## src/rtl/msg_decoder.sv

```systemverilog
// Debug message channel receiver: frames header+payload packets, buffers each one
// until complete, then replays it back-to-back. Faulty traffic is dropped and counted.
module msg_decoder #(
  parameter int WIDTH     = 32,
  parameter int LEN_WIDTH = 8,
  parameter int LOG_DEPTH = 6
) (
  input  logic             clk,
  input  logic             rst,
  input  logic [WIDTH-1:0] in_msg,
  input  logic             in_nd,
  output logic [WIDTH-1:0] out_data,
  output logic             out_nd,
  output logic             out_hdr,
  output logic             error,
  output logic [15:0]      drop_count
);

  localparam int PW    = LOG_DEPTH + 1;
  localparam int DEPTH = 1 << LOG_DEPTH;

  typedef enum logic [1:0] {IDLE, PAYLOAD, DROP} state_e;

  state_e               state_q, state_d;
  logic [LEN_WIDTH-1:0] rem_q, rem_d;
  logic [PW-1:0]        wr_ptr_q, wr_ptr_d, commit_ptr_q, commit_ptr_d, rd_ptr_q;
  logic [WIDTH-1:0]     mem [DEPTH];

  logic                 is_hdr, trunc, fits, we, err_d;
  logic [LEN_WIDTH-1:0] hdr_len;
  logic [PW-1:0]        wr_base, used;
  logic [PW:0]          free;

  always_comb begin
    is_hdr  = in_msg[WIDTH-1];
    hdr_len = in_msg[LEN_WIDTH-1:0];
    // A header arriving mid-packet discards the partial packet, so space is
    // measured from the last commit point rather than the current write pointer.
    trunc   = in_nd && is_hdr && (state_q == PAYLOAD);
    wr_base = trunc ? commit_ptr_q : wr_ptr_q;
    used    = wr_base - rd_ptr_q;
    free    = (PW+1)'(DEPTH) - {1'b0, used};
    fits    = (32'(hdr_len) + 32'd1) <= 32'(free);

    state_d      = state_q;
    rem_d        = rem_q;
    wr_ptr_d     = wr_ptr_q;
    commit_ptr_d = commit_ptr_q;
    we           = 1'b0;
    err_d        = 1'b0;

    if (in_nd) begin
      if (is_hdr) begin
        err_d    = (state_q != IDLE);
        wr_ptr_d = wr_base;
        if (fits) begin
          we       = 1'b1;
          wr_ptr_d = wr_base + 1'b1;
          if (hdr_len == '0) begin
            commit_ptr_d = wr_base + 1'b1;
            state_d      = IDLE;
          end else begin
            state_d = PAYLOAD;
            rem_d   = hdr_len;
          end
        end else begin
          err_d   = 1'b1;
          state_d = (hdr_len == '0) ? IDLE : DROP;
          rem_d   = hdr_len;
        end
      end else begin
        case (state_q)
          IDLE: err_d = 1'b1;
          PAYLOAD: begin
            we       = 1'b1;
            wr_ptr_d = wr_ptr_q + 1'b1;
            rem_d    = rem_q - 1'b1;
            if (rem_q == LEN_WIDTH'(1)) begin
              commit_ptr_d = wr_ptr_q + 1'b1;
              state_d      = IDLE;
            end
          end
          DROP: begin
            rem_d = rem_q - 1'b1;
            if (rem_q == LEN_WIDTH'(1)) state_d = IDLE;
          end
          default: state_d = IDLE;
        endcase
      end
    end
  end

  always_ff @(posedge clk) begin
    if (we) mem[wr_base[LOG_DEPTH-1:0]] <= in_msg;
  end

  always_ff @(posedge clk or posedge rst) begin
    if (rst) begin
      state_q      <= IDLE;
      rem_q        <= '0;
      wr_ptr_q     <= '0;
      commit_ptr_q <= '0;
      rd_ptr_q     <= '0;
      out_data     <= '0;
      out_nd       <= 1'b0;
      out_hdr      <= 1'b0;
      error        <= 1'b0;
      drop_count   <= '0;
    end else begin
      state_q      <= state_d;
      rem_q        <= rem_d;
      wr_ptr_q     <= wr_ptr_d;
      commit_ptr_q <= commit_ptr_d;
      error        <= err_d;
      if (err_d && (drop_count != 16'hFFFF)) drop_count <= drop_count + 16'd1;
      // Reader only ever touches committed slots, so it never races the writer.
      if (rd_ptr_q != commit_ptr_q) begin
        out_data <= mem[rd_ptr_q[LOG_DEPTH-1:0]];
        out_hdr  <= mem[rd_ptr_q[LOG_DEPTH-1:0]][WIDTH-1];
        out_nd   <= 1'b1;
        rd_ptr_q <= rd_ptr_q + 1'b1;
      end else begin
        out_nd  <= 1'b0;
        out_hdr <= 1'b0;
      end
    end
  end

endmodule

```

## config.mk

```make
export PLATFORM = ihp-sg13g2
export DESIGN_NAME = msg_decoder
export DESIGN_NICKNAME = d
export VERILOG_FILES = /design/src/rtl/msg_decoder.sv
export SDC_FILE = /design/constraint.sdc
export NUM_CORES = 2
export LEC_CHECK = 0
export BUFFER_PORTS_ARGS = -buffer_cell sg13g2_buf_2
export CORE_MARGIN = 18
export CORE_UTILIZATION = 50
export CTS_BUF_LIST = sg13g2_buf_16
export DETAILED_ROUTE_END_ITERATION = 8
export PLACE_DENSITY = 0.65
export SLEW_MARGIN = 10
export SYNTH_ARGS = -nofsm -noshare
export SYNTH_HDL_FRONTEND = slang
export SYNTH_SLANG_ARGS = --single-unit
```

## constraint.sdc

```tcl
create_clock -name clk -period 6.65 [get_ports clk]
set_clock_uncertainty 0.2 [all_clocks]
set_input_delay 0.3325 -clock clk [delete_from_list [all_inputs] [get_ports clk]]
set_output_delay 0.3325 -clock clk [all_outputs]
set_load 0.02 [all_outputs]
```

==> flow_metrics.tcl <==
set metrics [dict create \
    vias_in_the_first_global_route 61800 \
    drtAntennaViolNets 0 \
    rsz0062_at_grt "no" \
    design_area_mm2 0.213 \
    crit_path_end_kind "flop" \
    cts_resized 0 \
    clk_path_buf_depth 4 \
    drt_drc_violations_left 0 \
    well_tap_count 0 \
    min_period_ps 5020 \
    die_area_mm2 0.420 \
    leakagePower_uw 11.5 \
    max_clock_freq_ghz 0.199 \
    ys_types 40 \
    max_stage_delay_ps 390 \
    hold_buffers 35 \
    crit_top_cell "buf_1" \
    fraction_of_final_layout_cells_with_drive_strength_greater_than_1_pct 6.20 \
    detail_route.first_pass.iterations 5 \
    placed_area_mm2 0.195 \
    nNetsFinal 8973 \
    powerDensity_mw_per_mm2 232 \
    drv_fanout 4 \
    total_number_of_yosys_warnings 1 \
    clk_pin_slew_worst_paths_ps 30 \
    maxCapViolations 0 \
    power_switching_share_pct 20.7 \
    fin_crit_sh_pct 75.5 \
    clkLatencyLatePin_ps 470 \
    post-cts-setup-buffer-count 0 \
    synthCells 6337 \
    violations_in_the_final_reports "fanout limit" \
    portBuffers 85 \
    cell_internal_pwr_uw 39200 \
    row_count 161 \
    timing.critical_path.buf_inv 10 \
    slew_of_the_pin_with_the_lowest_slew_margin_ps 763 \
    syn-cell-area_mm2 0.187 \
    route.metal3.wl_mm 173 \
    globalRouteOverflowTotal 0 \
    hold_path.class "flop to flop" \
    pin_count 86 \
    critical_path.cell_chain "dlygate4sd3_1 -> buf_2 -> nand2_2 -> buf_1 -> buf_1 -> o21ai_1 -> nand2_2 -> buf_1 -> a21o_1 -> a21o_1 -> o21ai_1 -> and4_2 -> nor4_2 -> a221oi_1 -> nor2b_2 -> o21ai_1 -> nand3_1 -> buf_1 -> buf_2 -> buf_1 -> nand2_2 -> buf_1 -> buf_1 -> mux2_1" \
    max-slew-margin-rel_pct 69.6 \
    fillerInstances 17700 \
    die_h_um 648 \
    switchingPower_uw 10300 \
    setup_viol 0 \
    finalHoldViolCount 0 \
    cts_tree "done" \
    avgViaCountPerCell 6.31 \
    gr-usage-all-layers_pct 11.1 \
    grt_pass1_wl_mm 533 \
    ctsRootBufferMaster "buf_16" \
    detail_route.wl_per_cell_um 41.3 \
    starting_density_pct 50.3 \
    clock-sinks 2130 \
    sequentialPowerShare_pct 50.2 \
    floorplan_core_area_mm2 0.372 \
    comb_power_share_pct 24.6 \
    area_growth_pct 13.9 \
    status "complete, but fails checks" \
    vias 56700 \
    synth_seq_area_share_pct 55.7 \
    critical-path-slowest-cell "nand3_1" \
    critPathLaunchType "input port" \
    share_clk_of_total_power_pct 25.2 \
    die_w_um 648 \
    worstPathArrival_ps 5150 \
    post_synthesis_area_per_instance_um2 29.6 \
    dp_hpwl_mm 278 \
    critPathRequiredTime_ps 6780 \
    finalWeightedCongestion 0.480 \
    worstPathMaxFanout 8 \
    htree_num_levels 6 \
    largest_net_degree_at_the_start_of_global_routing 17 \
    timing.critical_path.max_delay_family "buffers and inverters" \
    criticalPathCategory "input port to flop" \
    detailedRoute.firstIterationViolations 2768 \
    yosys_register_bits 2130 \
    metal4_length_mm 7.15 \
    wl_metal2_mm 191 \
    totalWireLength_mm 371 \
    peak_vdd_ir_mv 4.48 \
    antenna_found_initial 7 \
    setup_total_negative_slack_ps 0 \
    final-max-slew-violation-count 0 \
    numCtsBuffers 348 \
]
-- registers in the layout, summed over array words and instances (netlist names) --
register / cells
wr_ptr_q: 7
rd_ptr_q: 7
commit_ptr_q: 7
state_q: 2
mem: 2048
error: 1
out_nd: 1
rem_q: 8
out_data: 32
out_hdr: 1
drop_count: 16
-- cell usage in the layout (no fill, tap or decap), types with 3 or more instances in the layout --
| cell type | n |
|---|---|
| dfrbpq_1 | 2130 |
| tiehi | 2048 |
| mux2_1 | 2031 |
| buf_1 | 866 |
| mux4_1 | 667 |
| buf_16 | 382 |
| a21oi_1 | 169 |
| buf_2 | 105 |
| nor2_1 | 94 |
| nand2_1 | 63 |
| nand2_2 | 54 |
| o21ai_1 | 46 |
| xnor2_1 | 42 |
| nand3_1 | 37 |
| dlygate4sd3_1 | 35 |
| and2_1 | 33 |
| nand4_1 | 22 |
| inv_1 | 21 |
| nor3_1 | 16 |
| antennanp | 15 |
| a21o_1 | 15 |
| nand2b_1 | 14 |
| a22oi_1 | 14 |
| and3_1 | 8 |
| nor4_1 | 8 |
| and4_1 | 8 |
| a221oi_1 | 8 |
| or2_1 | 6 |
| or3_1 | 5 |
| xor2_1 | 4 |
| a21oi_2 | 3 |
| nor2b_1 | 3 |
-- worst reg2reg max path: stages (launching register included) --
cell      delay (ps)
dfrbpq_1         230
nand2b_1         280
o21ai_1          240
nand2_2          160
buf_1            170
a21o_1           160
a21o_1           150
o21ai_1          200
and4_2           250
nor4_2            50
a221oi_1         300
nor2b_2           70
o21ai_1          280
nand3_1          390
buf_1            210
buf_2            180
buf_1            230
nand2_2          210
buf_1            280
buf_1            290
mux2_1           220
-- worst paths after layout --
| path | startpoint | endpoint | slack (ps) | cells past startpoint |
|---|---|---|---|---|
| max in group asynchronous | rst | out_data[9] | 4580 | 7 |
| hold / removal | mem[6][31] | mem[6][31] | 80 | 2 |
| hold reg to reg | mem[6][31] | mem[6][31] | 80 | 2 |
| setup / recovery | in_nd | mem[50][9] | 1630 | 24 |
| setup reg to reg | state_q[1] | mem[50][9] | 1750 | 20 |
| min in group asynchronous | rst | out_data[16] | 510 | 3 |
-- kinds of logic (layout without fill, tap and decap cells) --
family | Yosys count | after routing | share of synthesized area [%]
and+or+nand+nor | 382 | 382 | 1.86
buffers and inverters | 825 | 1412 | 7.55
DFF | 2130 | 2130 | 55.7
muxes | 2698 | 2698 | 33.2
xor gates and xnor gates | 46 | 46 | 0.356
other | 1 | 2063 | 0.00387
AOI/OAI and AO/OA | 255 | 255 | 1.31
-- routing by layer --
layer	vias up	track usage, %	part of all wire (%)
Metal5	-	0	0.011
Metal4	11	0.219	1.9
Metal2	27000	25.9	52
Metal3	747	18.8	47
Metal1	29000	-	-
-- Yosys cell counts --
master / count / area (um^2)
buf_8: 119 / 2810
mux4_1: 667 / 25400
and2_1: 33 / 299
a22oi_1: 14 / 152
nor4_1: 8 / 87.1
nand3_1: 37 / 336
nor2_1: 94 / 682
nand2_2: 54 / 588
tiehi: 1 / 7.26
nand4_1: 22 / 240
and4_2: 1 / 16.3
a21o_1: 15 / 191
or2_1: 6 / 54.4
a21oi_2: 3 / 43.5
nor2_2: 2 / 21.8
buf_1: 480 / 3480
o21ai_1: 46 / 417
nand3b_1: 2 / 25.4
and4_1: 8 / 116
nand2b_1: 14 / 127
or3_1: 5 / 63.5
and3_1: 8 / 102
buf_16: 160 / 7260
buf_4: 15 / 218
nor4_2: 1 / 21.8
nand2b_2: 1 / 14.5
inv_2: 2 / 14.5
xnor2_1: 42 / 610
nor2b_1: 3 / 27.2
buf_2: 29 / 263
nor2b_2: 2 / 25.4
mux2_1: 2031 / 36900
nor3_2: 2 / 32.7
a21oi_1: 169 / 1530
dfrbpq_1: 2130 / 104000
nor3_1: 16 / 145
xor2_1: 4 / 58.1
a221oi_1: 8 / 116
nand2_1: 63 / 457
inv_1: 20 / 109
-- cell type report --
| type | count | area [um^2] | area share [%] |
|---|---|---|---|
| Antenna cell | 15 | 81.6 | 0.0383 |
| Clock buffer | 382 | 17300 | 8.12 |
| Clock inverter | 1 | 5.44 | 0.00255 |
| Inverter | 22 | 123 | 0.0578 |
| Multi-Input combinational cell | 3381 | 68900 | 32.3 |
| Sequential cell | 2130 | 104000 | 48.9 |
| Tie cell | 2048 | 14900 | 6.96 |
| Timing Repair Buffer | 1007 | 7820 | 3.67 |
-- power by group through the flow --
stage,logic (uW),registers (uW),clock network (uW)
floorplan,10100,24300,0
global placement,12100,24800,0
detailed placement,12100,25000,0
CTS,12200,24800,12500
global route,12900,25100,13000
finish,12200,24800,12500
-- stage by stage --
step	setup WS, ps	std cells	hold slack [ps]	power, uW	utilization [%]
CTS	1720	8971	81.9	49500	57.3
floorplan	3630	8384	60.9	34400	-
detailed placement	1520	8553	74.7	37100	52.5
global route	1400	8973	92.4	51000	57.3
finish	1630	8986	84.3	49400	57.4
global placement	1610	8553	70.1	36900	52.5
Power figures use the tool's default switching activity.
